Note: the PDK is modified. The flow below ran on IHP SG13G2 with a modified .lib file, in which the cells' delays, pin capacitances and power were randomly rescaled. The results are therefore not those of the original IHP SG13G2. The other PDK files (.lef, .gds, wire RC) are unchanged.

--- config.mk ---
export PLATFORM = ihp-sg13g2
export DESIGN_NAME = firebird7_in_gate1_tessent_tdr_w19_override
export DESIGN_NICKNAME = d
export VERILOG_FILES = /design/src/rtl/firebird7_in_gate1_tessent_tdr_w19_override.sv
export SDC_FILE = /design/constraint.sdc
export NUM_CORES = 1
export LEC_CHECK = 0
export ABC_AREA = 1
export BUFFER_PORTS_ARGS = -buffer_cell sg13g2_buf_1
export CAP_MARGIN = 10
export CORE_UTILIZATION = 40
export DETAILED_ROUTE_END_ITERATION = 7
export LIB_FILES = /design/modified/sg13g2_stdcell_typ_1p20V_25C.lib
export SLEW_MARGIN = 25
export SYNTH_ARGS = -nofsm -noshare
export SYNTH_HDL_FRONTEND = slang
export SYNTH_SLANG_ARGS = --single-unit
--- constraint.sdc ---
create_clock -name ijtag_tck -period 1.4 [get_ports ijtag_tck]
set_clock_uncertainty 0.15 [all_clocks]
set_input_delay 0.07 -clock ijtag_tck [delete_from_list [all_inputs] [get_ports ijtag_tck]]
set_output_delay 0.07 -clock ijtag_tck [all_outputs]
set_load 0.01 [all_outputs]
--- src/rtl/firebird7_in_gate1_tessent_tdr_w19_override.sv ---
// IJTAG override/observe test data register: a WIDTH+1 bit scan chain (select bit plus data)
// with a shadow update register that drives a data mux, and a sticky mis-length shift flag.
module firebird7_in_gate1_tessent_tdr_w19_override #(
    parameter int WIDTH = 19
) (
    input  logic             ijtag_tck,
    input  logic             ijtag_reset,
    input  logic             ijtag_sel,
    input  logic             ijtag_ce,
    input  logic             ijtag_se,
    input  logic             ijtag_ue,
    input  logic             ijtag_si,
    input  logic [WIDTH-1:0] observe_data,
    output logic             ijtag_so,
    output logic [WIDTH-1:0] ijtag_data_out,
    output logic             ijtag_select,
    output logic             length_error
);

    localparam int CW = $clog2(WIDTH + 1);
    localparam logic [CW-1:0] CNT_LAST = CW'(WIDTH);
    localparam logic [CW-1:0] CNT_ONE  = CW'(1);

    logic [WIDTH:0]  sr_q, sr_d;
    logic [WIDTH:0]  ur_q, ur_d;
    logic [CW-1:0]   cnt_q, cnt_d;
    logic            len_err_q, len_err_d;

    logic            capture_en;
    logic            shift_en;
    logic            update_en;

    assign capture_en = ijtag_sel & ijtag_ce;
    assign shift_en   = ijtag_sel & ijtag_se & ~ijtag_ce;
    assign update_en  = ijtag_sel & ijtag_ue & ~ijtag_ce & ~ijtag_se;

    always_comb begin
        sr_d      = sr_q;
        ur_d      = ur_q;
        cnt_d     = cnt_q;
        len_err_d = len_err_q;

        if (capture_en) begin
            // Capture readback includes the currently applied select so a rewrite preserves it.
            sr_d  = {observe_data, ur_q[0]};
            cnt_d = '0;
        end else if (shift_en) begin
            sr_d  = {ijtag_si, sr_q[WIDTH:1]};
            cnt_d = (cnt_q == CNT_LAST) ? '0 : cnt_q + CNT_ONE;
        end else if (update_en) begin
            // Only a whole multiple of the chain length may reach the update register.
            if (cnt_q == '0) begin
                ur_d = sr_q;
            end else begin
                len_err_d = 1'b1;
                cnt_d     = '0;
            end
        end
    end

    always_ff @(posedge ijtag_tck or posedge ijtag_reset) begin
        if (ijtag_reset) begin
            sr_q      <= '0;
            ur_q      <= '0;
            cnt_q     <= '0;
            len_err_q <= 1'b0;
        end else begin
            sr_q      <= sr_d;
            ur_q      <= ur_d;
            cnt_q     <= cnt_d;
            len_err_q <= len_err_d;
        end
    end

    assign ijtag_so       = sr_q[0];
    assign ijtag_select   = ur_q[0];
    assign ijtag_data_out = ur_q[WIDTH:1];
    assign length_error   = len_err_q;

endmodule

--- ihp-sg13g2_excerpts/config.mk ---
# Some lines of ihp-sg13g2/config.mk
# The design's config.mk overrides what is set with ?=.
export DONT_USE_CELLS += \
sg13g2_lgcp_1 \
sg13g2_sighold \
sg13g2_slgcp_1 \
sg13g2_dfrbp_2
export IO_PLACER_V ?= Metal2
export IO_PLACER_H ?= Metal3
export MIN_ROUTING_LAYER    ?= Metal2
export MAX_ROUTING_LAYER    ?= Metal5
--- ihp-sg13g2_excerpts/tech.lef ---
# Some lines of ihp-sg13g2/lef/sg13g2_tech.lef
LAYER Metal2
  TYPE ROUTING ;
  DIRECTION VERTICAL ;
  PITCH 0.48 ;
  WIDTH 0.20 ;
END Metal2
LAYER Metal3
  TYPE ROUTING ;
  DIRECTION HORIZONTAL ;
  PITCH 0.42 ;
  WIDTH 0.20 ;
END Metal3
LAYER Metal4
  TYPE ROUTING ;
  DIRECTION VERTICAL ;
  PITCH 0.48 ;
  WIDTH 0.20 ;
END Metal4
LAYER Metal5
  TYPE ROUTING ;
  DIRECTION HORIZONTAL ;
  PITCH 0.42 ;
  WIDTH 0.20 ;
END Metal5
# Some lines of ihp-sg13g2/lef/sg13g2_stdcell.lef
SITE CoreSite
  CLASS CORE ;
  SIZE 0.48 BY 3.78 ;
END CoreSite
--- ihp-sg13g2_excerpts/setRC.tcl ---
# Some lines of ihp-sg13g2/setRC.tcl
# Resistance in kohm and capacitance in pF, per um of wire. Final timing uses extracted values instead.
set_layer_rc -layer Metal2 -resistance 2.53519E-03 -capacitance 1.69121E-04
set_layer_rc -layer Metal3 -resistance 1.54329E-03 -capacitance 1.82832E-04
set_layer_rc -layer Metal4 -resistance 6.31424E-04 -capacitance 1.66454E-04
set_layer_rc -layer Metal5 -resistance 6.84051E-04 -capacitance 8.57431E-05
set_wire_rc -signal -resistance 2.07259E-03 -capacitance 1.73072E-04
set_wire_rc -clock -resistance 2.48603E-03 -capacitance 1.44812E-04
--- ihp-sg13g2_excerpts/modified/cells.lib ---
/* Modified .lib (not the original IHP SG13G2 values) */
/* An excerpt, not the whole library; the values are the modified ones that the flow read. It holds,
   for a selection of cell families, the type with the most instances after synthesis of the first
   run. It also covers part of the worst setup path after synthesis of the first run. Some of that
   path's arcs have their delay table, with only the index points near the path's slews and loads.
   Of an arc's conditions, only those that set its delay on the path are kept. Further tables are
   examples, with their first few index points only. Other cells, attributes and tables are omitted.
   */
/* /design/modified/sg13g2_stdcell_typ_1p20V_25C.lib (modified) */
library (sg13g2_stdcell_typ_1p20V_25C) {
  delay_model : table_lookup;
  capacitive_load_unit (1,pf);
  leakage_power_unit : "1pW";
  time_unit : "1ns";
  voltage_unit : "1V";
  input_threshold_pct_fall : 50;
  input_threshold_pct_rise : 50;
  nom_voltage : 1.2;
  output_threshold_pct_fall : 50;
  output_threshold_pct_rise : 50;
  slew_lower_threshold_pct_fall : 20;
  slew_lower_threshold_pct_rise : 20;
  slew_upper_threshold_pct_fall : 80;
  slew_upper_threshold_pct_rise : 80;
  power_lut_template (POWER_7x7ds1) {
    variable_1 : input_transition_time;
    variable_2 : total_output_net_capacitance;
  }
  lu_table_template (TIMING_DELAY_7x7ds1) {
    variable_1 : input_net_transition;
    variable_2 : total_output_net_capacitance;
  }
  power_lut_template (passive_POWER_7x1ds1) {
    variable_1 : input_transition_time;
  }
  cell (sg13g2_a22oi_1) {
    area : 10.8486;
    cell_leakage_power : 70.8212;
    pin (Y) {
      direction : "output";
      function : "!((A1*A2)+(B1*B2))";
      max_capacitance : 0.3;
      timing () {
        related_pin : "A1";
        timing_sense : negative_unate;
        timing_type : combinational;
        cell_rise (TIMING_DELAY_7x7ds1) {
          index_1 ("0.0186, 0.0966, 0.174");
          index_2 ("0.001, 0.0234, 0.039");
          values ( \
            "0.0540753, 0.18555, 0.275741", \
            "0.082028, 0.218856, 0.30942", \
            "0.0986505, 0.246579, 0.337953" \
          );
        }
      }
      internal_power () {
        related_pin : "B2";
        rise_power (POWER_7x7ds1) {
          index_1 ("0.0186, 0.0966, 0.174");
          index_2 ("0.001, 0.0234, 0.039");
          values ( \
            "0.00230992, 0.00252804, 0.00251751", \
            "0.00207353, 0.00232619, 0.00238012", \
            "0.00212031, 0.00230887, 0.00230125" \
          );
        }
      }
    }
    pin (A1) {
      direction : "input";
      capacitance : 0.00251392;
      rise_capacitance : 0.00249526;
      fall_capacitance : 0.00253259;
    }
    pin (A2) {
      direction : "input";
      capacitance : 0.00250751;
      rise_capacitance : 0.00254912;
      fall_capacitance : 0.00246591;
    }
    pin (B1) {
      direction : "input";
      capacitance : 0.00246067;
      rise_capacitance : 0.00257179;
      fall_capacitance : 0.00234957;
    }
    pin (B2) {
      direction : "input";
      capacitance : 0.00244247;
      rise_capacitance : 0.00249382;
      fall_capacitance : 0.00239112;
    }
  }
  cell (sg13g2_buf_8) {
    area : 23.5872;
    cell_leakage_power : 581.86;
    pin (X) {
      direction : "output";
      function : "A";
      max_capacitance : 2.4;
      timing () {
        related_pin : "A";
        timing_sense : positive_unate;
        timing_type : combinational;
        cell_rise (TIMING_DELAY_7x7ds1) {
          index_1 ("0.0966, 0.174");
          index_2 ("0.001, 0.1872");
          values ( \
            "0.0768164, 0.13751", \
            "0.0969863, 0.15929" \
          );
        }
      }
    }
    pin (A) {
      direction : "input";
      capacitance : 0.00976499;
      rise_capacitance : 0.00992809;
      fall_capacitance : 0.0096019;
    }
  }
  cell (sg13g2_dfrbpq_1) {
    area : 48.9888;
    cell_leakage_power : 234.837;
    pin (Q) {
      direction : "output";
      function : "IQ";
      max_capacitance : 0.3;
      timing () {
        related_pin : "CLK";
        timing_sense : non_unate;
        timing_type : rising_edge;
        cell_fall (TIMING_DELAY_7x7ds1) {
          index_1 ("0.0186, 0.0966, 0.174");
          index_2 ("0.001, 0.0234");
          values ( \
            "0.100285, 0.135927", \
            "0.124731, 0.160454", \
            "0.141165, 0.17687" \
          );
        }
      }
    }
    pin (CLK) {
      direction : "input";
      capacitance : 0.00282507;
      rise_capacitance : 0.00302874;
      fall_capacitance : 0.00258746;
      internal_power () {
        rise_power (passive_POWER_7x1ds1) {
          index_1 ("0.0186, 0.0966, 0.174");
          values ( \
            "0.0142504, 0.013752, 0.0137861" \
          );
        }
      }
    }
    pin (D) {
      direction : "input";
      capacitance : 0.00144801;
      rise_capacitance : 0.00143772;
      fall_capacitance : 0.00145831;
    }
    pin (RESET_B) {
      direction : "input";
      capacitance : 0.00518839;
      rise_capacitance : 0.00519852;
      fall_capacitance : 0.00517995;
    }
    ff (IQ,IQN) {
      clear : "RESET_B'";
      clocked_on : "CLK";
      next_state : "D";
    }
  }
  cell (sg13g2_inv_1) {
    area : 5.4432;
    cell_leakage_power : 46.6224;
    pin (Y) {
      direction : "output";
      function : "!(A)";
      max_capacitance : 0.3;
      timing () {
        related_pin : "A";
        timing_sense : negative_unate;
        timing_type : combinational;
        cell_rise (TIMING_DELAY_7x7ds1) {
          index_1 ("0.0186, 0.0966");
          index_2 ("0.001, 0.0234, 0.039");
          values ( \
            "0.0152179, 0.0628237, 0.0948214", \
            "0.0294767, 0.0942605, 0.127533" \
          );
        }
      }
    }
    pin (A) {
      direction : "input";
      capacitance : 0.00289612;
      rise_capacitance : 0.00294839;
      fall_capacitance : 0.00284387;
    }
  }
  cell (sg13g2_nand2_1) {
    area : 7.2576;
    cell_leakage_power : 67.4338;
    pin (Y) {
      direction : "output";
      function : "!(A*B)";
      max_capacitance : 0.3;
      internal_power () {
        related_pin : "B";
        rise_power (POWER_7x7ds1) {
          index_1 ("0.0186, 0.0966, 0.174");
          index_2 ("0.001, 0.0234, 0.039");
          values ( \
            "0.00157288, 0.00169185, 0.00167195", \
            "0.00144987, 0.00158208, 0.00158627", \
            "0.00154368, 0.00153236, 0.00156228" \
          );
        }
      }
    }
    pin (A) {
      direction : "input";
      capacitance : 0.00282821;
      rise_capacitance : 0.00286909;
      fall_capacitance : 0.00278734;
    }
    pin (B) {
      direction : "input";
      capacitance : 0.00291856;
      rise_capacitance : 0.00303411;
      fall_capacitance : 0.002803;
    }
  }
  cell (sg13g2_nand2_2) {
    area : 10.8864;
    pin (Y) {
      direction : "output";
      function : "!(A*B)";
      max_capacitance : 0.6;
      timing () {
        related_pin : "A";
        timing_sense : negative_unate;
        timing_type : combinational;
        cell_fall (TIMING_DELAY_7x7ds1) {
          index_1 ("0.0186, 0.0966");
          index_2 ("0.001, 0.0468, 0.078");
          values ( \
            "0.0205417, 0.0950804, 0.144289", \
            "0.0360115, 0.125715, 0.175521" \
          );
        }
      }
    }
    pin (A) {
      direction : "input";
      capacitance : 0.00547979;
      rise_capacitance : 0.00557054;
      fall_capacitance : 0.00538905;
    }
    pin (B) {
      direction : "input";
      capacitance : 0.00559887;
      rise_capacitance : 0.00583326;
      fall_capacitance : 0.00536447;
    }
  }
  cell (sg13g2_nor2_1) {
    area : 7.2576;
    cell_leakage_power : 69.6557;
    pin (Y) {
      direction : "output";
      function : "!(A+B)";
      max_capacitance : 0.3;
    }
    pin (A) {
      direction : "input";
      capacitance : 0.00301027;
      rise_capacitance : 0.00298206;
      fall_capacitance : 0.00303849;
    }
    pin (B) {
      direction : "input";
      capacitance : 0.00288987;
      rise_capacitance : 0.00296284;
      fall_capacitance : 0.00281689;
    }
  }
  cell (sg13g2_nor2_2) {
    area : 10.8864;
    pin (Y) {
      direction : "output";
      function : "!(A+B)";
      max_capacitance : 0.3;
      timing () {
        related_pin : "A";
        timing_sense : negative_unate;
        timing_type : combinational;
        cell_rise (TIMING_DELAY_7x7ds1) {
          index_1 ("0.0186, 0.0966, 0.174");
          index_2 ("0.001, 0.0234, 0.039");
          values ( \
            "0.0256065, 0.069032, 0.098514", \
            "0.0407733, 0.0889837, 0.118983", \
            "0.0484838, 0.104475, 0.136224" \
          );
        }
      }
    }
    pin (A) {
      direction : "input";
      capacitance : 0.00574529;
      rise_capacitance : 0.00570002;
      fall_capacitance : 0.00579055;
    }
    pin (B) {
      direction : "input";
      capacitance : 0.00554828;
      rise_capacitance : 0.00569361;
      fall_capacitance : 0.00540293;
    }
  }
  cell (sg13g2_o21ai_1) {
    area : 9.072;
    cell_leakage_power : 53.1888;
    pin (Y) {
      direction : "output";
      function : "!((A1+A2)*B1)";
      max_capacitance : 0.3;
      timing () {
        related_pin : "B1";
        timing_sense : negative_unate;
        timing_type : combinational;
        when : "(!A1 * A2)";
        cell_rise (TIMING_DELAY_7x7ds1) {
          index_1 ("0.0186, 0.0966, 0.174");
          index_2 ("0.001, 0.0234");
          values ( \
            "0.0201827, 0.0799745", \
            "0.0384938, 0.113387", \
            "0.0481345, 0.141257" \
          );
        }
      }
    }
    pin (A1) {
      direction : "input";
      capacitance : 0.00414701;
      rise_capacitance : 0.00426094;
      fall_capacitance : 0.00403307;
    }
    pin (A2) {
      direction : "input";
      capacitance : 0.00410894;
      rise_capacitance : 0.00433887;
      fall_capacitance : 0.003879;
    }
    pin (B1) {
      direction : "input";
      capacitance : 0.00394784;
      rise_capacitance : 0.00405853;
      fall_capacitance : 0.00383716;
    }
  }
  cell (sg13g2_or2_1) {
    area : 9.072;
    cell_leakage_power : 76.9797;
    pin (X) {
      direction : "output";
      function : "(A+B)";
      max_capacitance : 0.3;
      timing () {
        related_pin : "A";
        timing_sense : positive_unate;
        timing_type : combinational;
        cell_rise (TIMING_DELAY_7x7ds1) {
          index_1 ("0.0186, 0.0966, 0.174");
          index_2 ("0.001, 0.0234, 0.039");
          values ( \
            "0.0450934, 0.0978728, 0.132619", \
            "0.0748243, 0.128022, 0.162811", \
            "0.0939976, 0.147891, 0.182647" \
          );
        }
      }
    }
    pin (A) {
      direction : "input";
      capacitance : 0.00214781;
      rise_capacitance : 0.00213959;
      fall_capacitance : 0.00215603;
    }
    pin (B) {
      direction : "input";
      capacitance : 0.00199849;
      rise_capacitance : 0.0020436;
      fall_capacitance : 0.00195338;
    }
  }
  cell (sg13g2_xnor2_1) {
    area : 14.5152;
    cell_leakage_power : 163.604;
    pin (Y) {
      direction : "output";
      function : "!(A^B)";
      max_capacitance : 0.3;
      timing () {
        related_pin : "A";
        timing_sense : non_unate;
        timing_type : combinational;
        cell_rise (TIMING_DELAY_7x7ds1) {
          index_1 ("0.0186, 0.0966, 0.174");
          index_2 ("0.001, 0.0234");
          values ( \
            "0.0565719, 0.193872", \
            "0.0852153, 0.227326", \
            "0.103009, 0.256222" \
          );
        }
      }
    }
    pin (A) {
      direction : "input";
      capacitance : 0.00573423;
      rise_capacitance : 0.00576808;
      fall_capacitance : 0.00570037;
    }
    pin (B) {
      direction : "input";
      capacitance : 0.00519008;
      rise_capacitance : 0.0052118;
      fall_capacitance : 0.00516835;
    }
  }
}
The following results are with the modified .lib, not the original.
## Use of the excerpt's cells after synthesis of the first run

Cells by type:

| cell type | number | area (sq um) |
|---|---|---|
| nand2_1 | 63 | 457.2 |
| dfrbpq_1 | 46 | 2253.5 |
| inv_1 | 24 | 130.6 |
| o21ai_1 | 20 | 181.4 |
| a22oi_1 | 19 | 206.1 |
| nand2_2 | 12 | 130.6 |
| nor2_1 | 9 | 65.3 |
| buf_8 | 5 | 117.9 |
| nor2_2 | 3 | 32.7 |
| xnor2_1 | 1 | 14.5 |
| or2_1 | 1 | 9.1 |
| types not in the excerpt (9) | 20 | 210.5 |
| all cells | 223 | 3809.5 |

## Cell delays on the worst setup path before layout of the first run

Ideal clock, no wire load.

| start of the path | value |
|---|---|
| path kind | reg2reg |
| clock arrival at the launching flip-flop | 0.0000 ns |

Arc by arc:

| cell type | arc | edges | input slew (ns) | load (pF) | arc delay (ns) | arrival at the output (ns) |
|---|---|---|---|---|---|---|
| dfrbpq_1 | CLK->Q | rise->fall | 0.0000 | 0.0138 | 0.1149 | 0.1149 |
| nor2_2 | A->Y | fall->rise | 0.0333 | 0.0081 | 0.0426 | 0.1574 |
| nand3_1 | B->Y | rise->fall | 0.0343 | 0.0054 | 0.0633 | 0.2207 |
| nor2_2 | B->Y | fall->rise | 0.0520 | 0.0397 | 0.1053 | 0.3260 |
| buf_8 | A->X | rise->rise | 0.1171 | 0.0557 | 0.1001 | 0.4261 |
| nand2_2 | A->Y | rise->fall | 0.0366 | 0.0038 | 0.0289 | 0.4551 |
| o21ai_1 | B1->Y | fall->rise | 0.0205 | 0.0014 | 0.0218 | 0.4769 |

| at the end point | value |
|---|---|
| data arrival time | 0.4769 ns |
| required time | 1.1705 ns |
| path slack | 0.6936 ns |

The following results are with the modified .lib, not the original.
==> results of run 1 <==
placed cells by master, fill, tap and decap left out:
cell           synthesis  final
o21ai_1               20     20
a22oi_1               19     19
nor4_1                 1      1
nor2b_1                5      5
nor3_2                 1      1
a21oi_1                2      2
nand2_1               63     63
xnor2_1                1      1
inv_2                  2      2
inv_1                 24     24
nand2_2               12     12
nand3b_1               2      2
buf_4                  3      9
dfrbpq_1              46     46
nor2_1                 9      9
buf_2                  2      5
or2_1                  1      1
nand3_1                2      2
buf_1                  0     63
dlygate4sd3_1          0     30
nor2_2                 3      3
power groups by stage:
| stage | Clock (µW) | Sequential [µW] | Combinational (µW) |
|---|---|---|---|
| floorplan | 0 | 3150 | 296 |
| global placement | 0 | 3110 | 574 |
| detailed placement | 0 | 3120 | 585 |
| CTS | 559 | 3100 | 641 |
| global route | 613 | 3120 | 709 |
| finish | 539 | 3090 | 625 |
worst max path at each step:
stage | end | startpoint | slack (ps)
6_report | ur_q[16]$_DFFE_PP0P_ | ijtag_ce | 80
5_1_grt | ur_q[16]$_DFFE_PP0P_ | ijtag_sel | 6
4_1_cts | ur_q[16]$_DFFE_PP0P_ | ijtag_ce | 100
3_5_place_dp | cnt_q[4]$_DFFE_PP0P_ | ijtag_ce | 450
3_3_place_gp | cnt_q[4]$_DFFE_PP0P_ | ijtag_ce | 510
2_1_floorplan | cnt_q[0]$_DFFE_PP0P_ | ijtag_reset | 480
layout make-up:
class                      count  area, µm²
inverter                      26        145
fill                         542       4410
sequential                    46       2250
clock buffer                  11        149
timing repair buffer          96        974
multi-input combinational    141       1230
cells by family after synthesis:
logic type | synth area share
compound gates | 0.106
xor+xnor | 0.00381
buf+inv | 0.0853
flops | 0.592
simple gates | 0.213
through the flow:
| stage | std cells | power (µW) |
|---|---|---|
| floorplan | 223 | 3450 |
| global route | 320 | 4440 |
| detailed placement | 279 | 3710 |
| CTS | 320 | 4300 |
| finish | 320 | 4260 |
| global placement | 279 | 3690 |
cells in the mapped netlist:
| library cell | instances | area, µm² |
|---|---|---|
| nor4_1 | 1 | 10.9 |
| nand2_1 | 63 | 457 |
| a22oi_1 | 19 | 206 |
| or2_1 | 1 | 9.07 |
| buf_4 | 3 | 43.5 |
| a21oi_1 | 2 | 18.1 |
| nor3_2 | 1 | 16.3 |
| buf_2 | 2 | 18.1 |
| nor2_2 | 3 | 32.7 |
| dfrbpq_1 | 46 | 2250 |
| nor2b_1 | 5 | 45.4 |
| buf_8 | 5 | 118 |
| xnor2_1 | 1 | 14.5 |
| inv_1 | 24 | 131 |
| nand3b_1 | 2 | 25.4 |
| nor2_1 | 9 | 65.3 |
| nand2_2 | 12 | 131 |
| nand3_1 | 2 | 18.1 |
| o21ai_1 | 20 | 181 |
| inv_2 | 2 | 14.5 |
registers in the layout (all words and copies together), names as in the netlist:
name          count
cnt_q             5
length_error      1
sr_q             20
ur_q             20
layer usage:
layer   up-vias  global-route usage
Metal1      948                   -
Metal2      758               0.149
Metal3       13              0.0890
Metal4        0                   0
Metal5        -                   0
worst max-delay path: stages:
cell           delay (ps)
dlygate4sd3_1         300
buf_1                  80
nor2_1                 40
dlygate4sd3_1         300
nand2_2                50
nor2_2                100
buf_2                 130
buf_2                 120
nand2_2                40
o21ai_1                40
==> insert_results.sql, run 1 <==
INSERT INTO impl_metrics (metric_group, metric, value, unit) VALUES
('pwr', 'power_frac_seq', '0.727', ''),
('final_layout', 'utilization', '0.519', ''),
('worst_setup_path', 'worst-r2r-setup-slack', '470', 'ps'),
('worst_setup_path', 'r2r.worst_path.cells', '7', ''),
('drt', 'route.layer.metal2.wl', '3840', 'µm'),
('pwr', 'peakVddDrop', '9430', 'µV'),
('drt', 'vias_after_detailed_routing', '1719', ''),
('worst_setup_path', 'crit_arrival', '1270', 'ps'),
('die', 'num_rows', '25', ''),
('drt', 'wl_per_cell', '21.9', 'µm'),
('global_routing', 'globalRoute.totalOverflow', '0', ''),
('drt', 'top_layer', 'Metal4', ''),
('clock_network', 'post_cts.repair.setup_buffers', '0', ''),
('global_routing', 'pin_count_of_the_biggest_net_entering_global_routing', '9', ''),
('min_path', 'hold_path_depth', '2', ''),
('timing', 'grt_setup_unrepaired', 'false', ''),
('pwr', 'leakagePower', '0.203', 'µW'),
('worst_setup_path', 'critical_path.max_fanout', '8', ''),
('timing', 'fin_crit', '1320', 'ps'),
('timing', 'tns', '0', 'ps'),
('clock_network', 'post_cts_hold_buffer_count', '30', ''),
('final_layout', 'design.final.nets', '346', ''),
('pwr', 'power_switching', '771', 'µW'),
('timing', 'fin_worst_hold_slack', '47.6', 'ps'),
('min_path', 'min_to', 'ur_q[3]$_DFFE_PP0P_', ''),
('drt', 'detail_route.drc_violations', '0', ''),
('final_layout', 'drive_gt1_frac', '0.100', ''),
('worst_setup_path', 'critPathRequiredTime', '1350', 'ps'),
('timing', 'worst_slew_margin_rel', '0.919', ''),
('global_routing', 'grt_pass1_vias', '1827', ''),
('pwr', 'cellInternalPower', '3490', 'µW'),
('final_layout', 'insertedDiodeCount', '0', ''),
('die', 'coreArea', '9160', 'µm²'),
('min_path', 'hold_start', 'ur_q[3]$_DFFE_PP0P_', ''),
('timing', 'final_count_of_pins_violating_max_slew', '0', ''),
('yosys', 'synthCells', '223', ''),
('yosys', 'yosysWarnings', '1', ''),
('drt', 'detailedRoute.firstIterationViolations', '126', ''),
('run', 'max_cap_viol_count', '0', ''),
('min_path', 'min-delay-path-class', 'reg -> reg', ''),
('global_routing', 'grtUsageTotal', '0.0577', ''),
('timing', 'drv_fanout', '0', ''),
('worst_setup_path', 'ff_to_ff_end', 'ur_q[16]$_DFFE_PP0P_', ''),
('drt', 'via_count_normalized_by_instance_count', '5.37', ''),
('global_routing', 'global_route_wire_length_before_repair', '11200', 'µm'),
('placed_design', 'place.port_buffers', '47', ''),
('timing', 'worstMarginPinSlew', '202', 'ps'),
('yosys', 'synthDistinctLibCells', '20', ''),
('drt', 'detailroute.wirelength.metal4', '105', 'µm'),
('die', 'die_area', '17600', 'µm²'),
('placed_design', 'placed_area', '4120', 'µm²'),
('worst_setup_path', 'crit_path_start_kind', 'primary input', ''),
('run_status', 'run_status', 'completed', ''),
('pwr', 'netSwitchingFraction', '0.181', ''),
('pwr', 'pwr-share-comb', '0.147', ''),
('die', 'floorplan.die.height', '133', 'µm'),
('clock_network', 'cts_repair_resize_count', '0', ''),
('yosys', 'yosys_register_bits', '46', ''),
('timing', 'layout_setup_ws', '80.5', 'ps'),
('placed_design', 'place_worst_setup_slack', '451', 'ps'),
('clock_network', 'cts.reportedPaths.clkPinSlew', '40', 'ps'),
('clock_network', 'h-tree-depth', '3', ''),
('clock_network', 'clock_latency', '190', 'ps'),
('clock_network', 'cts_tree', 'done', ''),
('yosys', 'synth.yosys.seq_area_share', '0.592', ''),
('drt', 'dr_wl_metal3', '3060', 'µm'),
('worst_setup_path', 'cp-end-kind', 'register', ''),
('yosys', 'syn_area', '3810', 'µm²'),
('worst_setup_path', 'timing.setup.critical_path_class', 'in -> reg', ''),
('placed_design', 'hpwlAfterDp', '5150', 'µm'),
('timing', 'finalSetupViolations', '0', '');
Power figures use the tool's default switching activity.
==> run 2: changes to the inputs <==
- clock period: 1.4 -> 1.1 ns (I/O delays scaled with it)
The following results are with the modified .lib, not the original.
==> run 2 against run 1 <==
  * Global-route usage down 0.069 points
  * Sequential power up 27%
  * Final area up 2.0%
  * Critical path depth down 3
  * First-iteration DRC count down 13%
  * Count of clock-buffer cells in the layout unchanged
  * Routed wire length down 1.6%
  * Highest routed layer is now Metal5
==> insert_results.sql, run 2 (synthesis results as in run 1) <==
INSERT INTO impl_metrics (metric_group, metric, value, unit) VALUES
('worst_setup_path', 'critPathRequiredTime', '1060', 'ps'),
('timing', 'final_count_of_pins_violating_max_slew', '0', ''),
('worst_setup_path', 'timing.setup.critical_path_class', 'in -> reg', ''),
('worst_setup_path', 'worst_path_most_repeated_cell', 'dlygate4sd3_1', ''),
('global_routing', 'grt_pass1_vias', '1784', ''),
('clock_network', 'cts.reportedPaths.clkPinSlew', '40', 'ps'),
('die', 'initial_utilization', '0.416', ''),
('clock_network', 'clock_latency', '190', 'ps'),
('worst_setup_path', 'largest_stage_delay_on_the_critical_path', '360', 'ps'),
('die', 'fp.dieW', '133', 'µm'),
('timing', 'fin_crit', '1060', 'ps'),
('clock_network', 'tritoncts.num_buffers', '9', ''),
('die', 'well_tap_count', '0', ''),
('clock_network', 'cts_tree', 'done', ''),
('placed_design', 'dp_cells', '283', ''),
('global_routing', 'grtUsageTotal', '0.0570', ''),
('drt', 'detail_route.drc_violations', '0', ''),
('worst_setup_path', 'critical_path.max_fanout', '6', ''),
('timing', 'tns', '0', 'ps'),
('worst_setup_path', 'critical_path_buf_inv_count', '3', ''),
('run', 'max_cap_viol_count', '0', ''),
('clock_network', 'post_cts.repair.setup_buffers', '0', ''),
('pwr', 'power_density_cells', '1110', 'nW/µm²'),
('global_routing', 'globalRoute.totalOverflow', '0', ''),
('placed_design', 'hpwlAfterDp', '5090', 'µm'),
('drt', 'wl_per_cell', '21.1', 'µm'),
('placed_design', 'placed_area', '4180', 'µm²'),
('final_layout', 'drive_gt1_frac', '0.107', ''),
('min_path', 'min-delay-path-class', 'in -> reg', ''),
('timing', 'grt_setup_unrepaired', 'false', ''),
('placed_design', 'gp_congestion', '0.523', ''),
('timing', 'final-hold-violation-count', '0', ''),
('worst_setup_path', 'crit_path_start_kind', 'primary input', ''),
('global_routing', 'antenna_violations_before_repair', '0', ''),
('worst_setup_path', 'crit_arrival', '1020', 'ps'),
('timing', 'worstMarginPinSlew', '192', 'ps'),
('timing', 'finalSetupViolations', '0', ''),
('die', 'pin_count', '48', ''),
('drt', 'via_count_normalized_by_instance_count', '5.23', ''),
('final_layout', 'final_area', '4850', 'µm²'),
('placed_design', 'place.port_buffers', '47', ''),
('die', 'coreArea', '9160', 'µm²'),
('worst_setup_path', 'worstPathCellList', 'dlygate4sd3_1 -> buf_1 -> nor2b_1 -> nand2_2 -> nor2_2 -> dlygate4sd3_1 -> o21ai_1', ''),
('worst_setup_path', 'cp-end-kind', 'register', ''),
('pwr', 'netSwitchingFraction', '0.176', ''),
('timing', 'layout_worst_path_cycle_share', '0.963', ''),
('clock_network', 'clk_path_buf_depth', '2', ''),
('die', 'floorplan.die.height', '133', 'µm'),
('worst_setup_path', 'critical_path_s_top_delay_family', 'buffers and inverters', ''),
('drt', 'drt_first_pass_iters', '4', ''),
('die', 'die_area', '17600', 'µm²'),
('final_layout', 'biggestRegsByFlops', 'sr_q x20, ur_q x20, cnt_q x5', ''),
('final_layout', 'insertedDiodeCount', '0', ''),
('timing', 'drv_fanout', '0', ''),
('final_layout', 'layout.cells.most_common', 'buf_1', ''),
('pwr', 'leakagePower', '0.198', 'µW'),
('final_layout', 'design.final.nets', '352', ''),
('global_routing', 'pin_count_of_the_biggest_net_entering_global_routing', '9', ''),
('pwr', 'power_switching', '952', 'µW'),
('pwr', 'peakVddDrop', '18000', 'µV'),
('timing', 'achievable-frequency', '0.944', 'GHz'),
('run_status', 'run_status', 'completed', ''),
('die', 'num_rows', '25', ''),
('drt', 'detail-route-antenna-nets', '0', ''),
('timing', 'fin_worst_hold_slack', '6.16', 'ps'),
('final_layout', 'final.fill_count', '543', ''),
('clock_network', 'h-tree-depth', '3', ''),
('drt', 'vias_after_detailed_routing', '1706', ''),
('final_layout', 'most_frequent_cells_in_the_layout', 'buf_1 (65), nand2_1 (63), dfrbpq_1 (46)', ''),
('worst_setup_path', 'worst_path_max_delay_cell', 'dlygate4sd3_1', ''),
('clock_network', 'cts.sinks', '46', ''),
('pwr', 'pwr-share-comb', '0.148', ''),
('pwr', 'cellInternalPower', '4450', 'µW'),
('global_routing', 'global_route_wire_length_before_repair', '11000', 'µm'),
('final_layout', 'finalNonFillerCells', '326', ''),
('final_layout', 'area_delta_synth_final', '27.2', '%'),
('pwr', 'clockPowerShare', '0.124', ''),
('clock_network', 'cts_root_buffer', 'buf_4', ''),
('drt', 'finalWirelength', '6890', 'µm'),
('drt', 'detailedRoute.firstIterationViolations', '110', ''),
('timing', 'worst_slew_margin_rel', '0.924', ''),
('pwr', 'power_frac_seq', '0.728', '');
[run 2: routing by layer]
| layer | vias up | GRT usage | wire length (µm) |
|---|---|---|---|
| Metal3 | 26 | 0.0820 | 2820 |
| Metal1 | 960 | - | - |
| Metal2 | 715 | 0.155 | 3960 |
| Metal5 | - | 0 | 23 |
| Metal4 | 5 | 0 | 92 |
[run 2: final timing paths]
check / slack [ps] / depth (start not counted) / end / from
max in group asynchronous: 260 / 5 / ur_q[7]$_DFFE_PP0P_ / ijtag_reset
max reg2reg: 110 / 5 / ur_q[15]$_DFFE_PP0P_ / cnt_q[0]$_DFFE_PP0P_
min reg2reg: 50 / 2 / ur_q[8]$_DFFE_PP0P_ / sr_q[8]$_DFFE_PP0P_
min in group asynchronous: 250 / 3 / ur_q[18]$_DFFE_PP0P_ / ijtag_reset
min: 6 / 6 / cnt_q[3]$_DFFE_PP0P_ / ijtag_sel
max: 40 / 7 / ur_q[15]$_DFFE_PP0P_ / ijtag_ue
[run 2: layout make-up]
cell class / count / area (µm²) / share of cell area
flip-flops and latches: 46 / 2250 / 0.465
clock buffers: 11 / 149 / 0.0307
inverters: 26 / 147 / 0.0303
multi-input cells: 141 / 1230 / 0.254
repair buffers: 102 / 1070 / 0.220
[run 2: power by group through the flow]
stage          clock [µW]  combinational, µW  sequential [µW]
6_report              670                797             3930
5_1_grt               746                909             3980
4_1_cts               689                823             3940
3_5_place_dp            0                747             3970
3_3_place_gp            0                742             3950
2_1_floorplan           0                376             4010
[run 2: repair_timing]
item / 4_1_cts / 5_1_grt
resized for setup: 0 / 2
endpoints found under the hold margin: 26 / 0
hold buffers: 32 / 0
endpoints found under the setup margin: 0 / 7
[run 2: metrics by stage]
step	utilization	power [µW]	setup WS, ps
final	0.529	5400	40.2
after global routing	0.529	5630	11.7
after CTS	0.529	5450	27.0
after detailed placement	0.456	4720	200
after global placement	0.456	4690	194
after floorplan	-	4390	196
[run 2: worst register-to-register path: stages, from the launching register on]
cell and delay, ps:
dfrbpq_1 130, nor2_2 50, nand3_1 70, nor2_2 100, dlygate4sd3_1 360, o21ai_1 60
==> run 3: changes to the inputs <==
- BUFFER_PORTS_ARGS: -buffer_cell sg13g2_buf_1 -> not set
- DONT_BUFFER_PORTS: not set -> 1
The following results are with the modified .lib, not the original.
==> run 3 against run 2 <==
  * First-iteration DRC count down 29%
  * Highest routed layer is now Metal4
  * Cell count is 13% lower
  * Total power decreased by 2.5%
  * Global-route usage is essentially flat
  * Fmax increased by 0.52%
  * Hold slack improved by 42 ps
  * Clock power rose by 3%
  * Flip-flop and latch count unchanged
==> insert_results.sql, run 3 (synthesis results as in run 1) <==
INSERT INTO impl_metrics (metric_group, metric, value, unit) VALUES
('drt', 'vias_after_detailed_routing', '1604', ''),
('drt', 'wl_per_cell', '24.5', 'µm'),
('final_layout', 'layout.cells.most_common', 'nand2_1', ''),
('placed_design', 'place.port_buffers', '0', ''),
('die', 'initial_utilization', '0.416', ''),
('worst_setup_path', 'r2r.worst_path.cells', '6', ''),
('global_routing', 'globalRoute.totalOverflow', '0', ''),
('final_layout', 'insertedDiodeCount', '0', ''),
('drt', 'detail-route-antenna-nets', '0', ''),
('final_layout', 'design.final.nets', '309', ''),
('timing', 'achievable-frequency', '0.948', 'GHz'),
('global_routing', 'global_route_wire_length_before_repair', '11000', 'µm'),
('clock_network', 'cts_tree', 'done', ''),
('die', 'well_tap_count', '0', ''),
('placed_design', 'gp_congestion', '0.522', ''),
('global_routing', 'grtUsageTotal', '0.0570', ''),
('worst_setup_path', 'timing.setup.critical_path_class', 'in -> reg', ''),
('placed_design', 'hpwlAfterDp', '4940', 'µm'),
('worst_setup_path', 'crit-reg2reg-launch', 'cnt_q[0]$_DFFE_PP0P_', ''),
('worst_setup_path', 'largest_stage_delay_on_the_critical_path', '320', 'ps'),
('drt', 'via_count_normalized_by_instance_count', '5.67', ''),
('timing', 'worstMarginPinSlew', '203', 'ps'),
('final_layout', 'biggestRegsByFlops', 'sr_q x20, ur_q x20, cnt_q x5', ''),
('drt', 'finalWirelength', '6940', 'µm'),
('timing', 'fin_crit', '1050', 'ps'),
('min_path', 'min-delay-path-class', 'reg -> reg', ''),
('final_layout', 'area_delta_synth_final', '18.1', '%'),
('worst_setup_path', 'worst_setup_path_endpoint', 'sr_q[18]$_DFFE_PP0P_', ''),
('placed_design', 'placed_area', '3840', 'µm²'),
('drt', 'dr_wl_metal3', '2950', 'µm'),
('worst_setup_path', 'crit_path_start_kind', 'primary input', ''),
('drt', 'detail_route.drc_violations', '0', ''),
('global_routing', 'antenna_violations_before_repair', '0', ''),
('drt', 'drt_first_pass_iters', '4', ''),
('clock_network', 'cts.sinks', '46', ''),
('final_layout', 'final_area', '4500', 'µm²'),
('die', 'die_area', '17600', 'µm²'),
('final_layout', 'final.fill_count', '530', ''),
('clock_network', 'cts_repair_resize_count', '0', ''),
('timing', 'final_count_of_pins_violating_max_slew', '0', ''),
('drt', 'detailroute.wirelength.metal4', '81', 'µm'),
('clock_network', 'h-tree-depth', '3', ''),
('timing', 'layout_setup_ws', '45.6', 'ps'),
('timing', 'grt_setup_unrepaired', 'false', ''),
('timing', 'drv_fanout', '0', ''),
('timing', 'worst_slew_margin_rel', '0.919', ''),
('pwr', 'peakVddDrop', '6430', 'µV'),
('die', 'pin_count', '48', ''),
('worst_setup_path', 'worst-r2r-setup-slack', '130', 'ps'),
('timing', 'final-hold-violation-count', '0', ''),
('clock_network', 'cts_root_buffer', 'buf_4', ''),
('final_layout', 'most_frequent_cells_in_the_layout', 'nand2_1 (63), dfrbpq_1 (46), dlygate4sd3_1 (30)', ''),
('pwr', 'leakagePower', '0.214', 'µW'),
('die', 'fp.dieW', '133', 'µm'),
('timing', 'layout_worst_path_cycle_share', '0.959', ''),
('pwr', 'power_density_cells', '1170', 'nW/µm²'),
('worst_setup_path', 'cp-end-kind', 'register', ''),
('worst_setup_path', 'critical_path.max_fanout', '7', ''),
('clock_network', 'cts.reportedPaths.clkPinSlew', '40', 'ps'),
('worst_setup_path', 'worstPathCellList', 'dlygate4sd3_1 -> nand2_1 -> inv_1 -> a22oi_1 -> dlygate4sd3_1 -> nand2_1', ''),
('worst_setup_path', 'ff_to_ff_end', 'cnt_q[3]$_DFFE_PP0P_', ''),
('placed_design', 'place_worst_setup_slack', '249', 'ps'),
('run_status', 'run_status', 'completed', ''),
('global_routing', 'pin_count_of_the_biggest_net_entering_global_routing', '9', ''),
('die', 'num_rows', '25', ''),
('worst_setup_path', 'critPathRequiredTime', '1070', 'ps'),
('final_layout', 'drive_gt1_frac', '0.113', ''),
('worst_setup_path', 'worstSetupStartpoint', 'ijtag_ce', ''),
('worst_setup_path', 'worst_path_max_delay_cell', 'dlygate4sd3_1', ''),
('die', 'coreArea', '9160', 'µm²'),
('timing', 'tns', '0', 'ps'),
('timing', 'finalSetupViolations', '0', ''),
('drt', 'detailedRoute.firstIterationViolations', '78', ''),
('drt', 'route.layer.metal2.wl', '3910', 'µm'),
('clock_network', 'clock_latency', '190', 'ps'),
('die', 'floorplan.die.height', '133', 'µm'),
('worst_setup_path', 'crit_arrival', '1020', 'ps'),
('run', 'max_cap_viol_count', '0', ''),
('clock_network', 'tritoncts.num_buffers', '9', ''),
('clock_network', 'clk_path_buf_depth', '2', ''),
('global_routing', 'grt_pass1_vias', '1657', '');
[run 3: cell types whose count changed in the layout (fill, tap and decap cells not counted), sizes merged]
cell         before  now
buf              81   40
dlygate4sd2       1    0
dlygate4sd3      31   30
[run 3: worst min path at each step]
stage                               from  depth (start not counted)  slack (ps)                   end
finish              sr_q[14]$_DFFE_PP0P_                          2          50  ur_q[14]$_DFFE_PP0P_
global route         sr_q[5]$_DFFE_PP0P_                          2          60   sr_q[5]$_DFFE_PP0P_
CTS                 sr_q[14]$_DFFE_PP0P_                          2          40  ur_q[14]$_DFFE_PP0P_
detailed placement              ijtag_si                          2           7  sr_q[19]$_DFFE_PP0P_
global placement                ijtag_si                          2           7  sr_q[19]$_DFFE_PP0P_
floorplan                       ijtag_si                          2           3  sr_q[19]$_DFFE_PP0P_
[run 3: where the power goes]
| part | internal (µW) | switching (µW) |
|---|---|---|
| clock | 316 | 370 |
| sequential | 3760 | 304 |
| combinational | 261 | 253 |
[run 3: stage by stage]
step                utilization  instances  hold WS (ps)  total power (µW)
floorplan                     -        223          3.47              4390
global placement          0.419        239          6.71              4540
detailed placement        0.419        239          6.83              4560
CTS                       0.489        280          44.8              5310
global route              0.491        283          55.2              5490
finish                    0.491        283          48.1              5270
[run 3: cell type report]
| cell class | instances | area [µm²] | share of cell area |
|---|---|---|---|
| timing repair buffer | 59 | 720 | 0.160 |
| sequential | 46 | 2250 | 0.501 |
| inverter | 26 | 145 | 0.0323 |
| multi-input combinational | 141 | 1230 | 0.274 |
| clock buffer | 11 | 149 | 0.0331 |
[run 3: routing by layer]
| layer | part of all wire | GRT usage | vias to the layer above |
|---|---|---|---|
| Metal5 | 0 | 0 | - |
| Metal1 | - | - | 874 |
| Metal2 | 0.56 | 0.147 | 710 |
| Metal3 | 0.42 | 0.0886 | 20 |
| Metal4 | 0.012 | 0 | 0 |
[run 3: repair_timing]
action,CTS,global route
hold buffers,30,0
endpoints found under the setup margin,0,3
endpoints found under the hold margin,38,0
setup buffers,0,3
[run 3: critical path, delay by kind of cell]
kind | cells | cell delay (ps)
buffers and inverters | 3 | 740
AND/OR/NAND/NOR | 2 | 110
AO/OA/AOI/OAI | 1 | 100
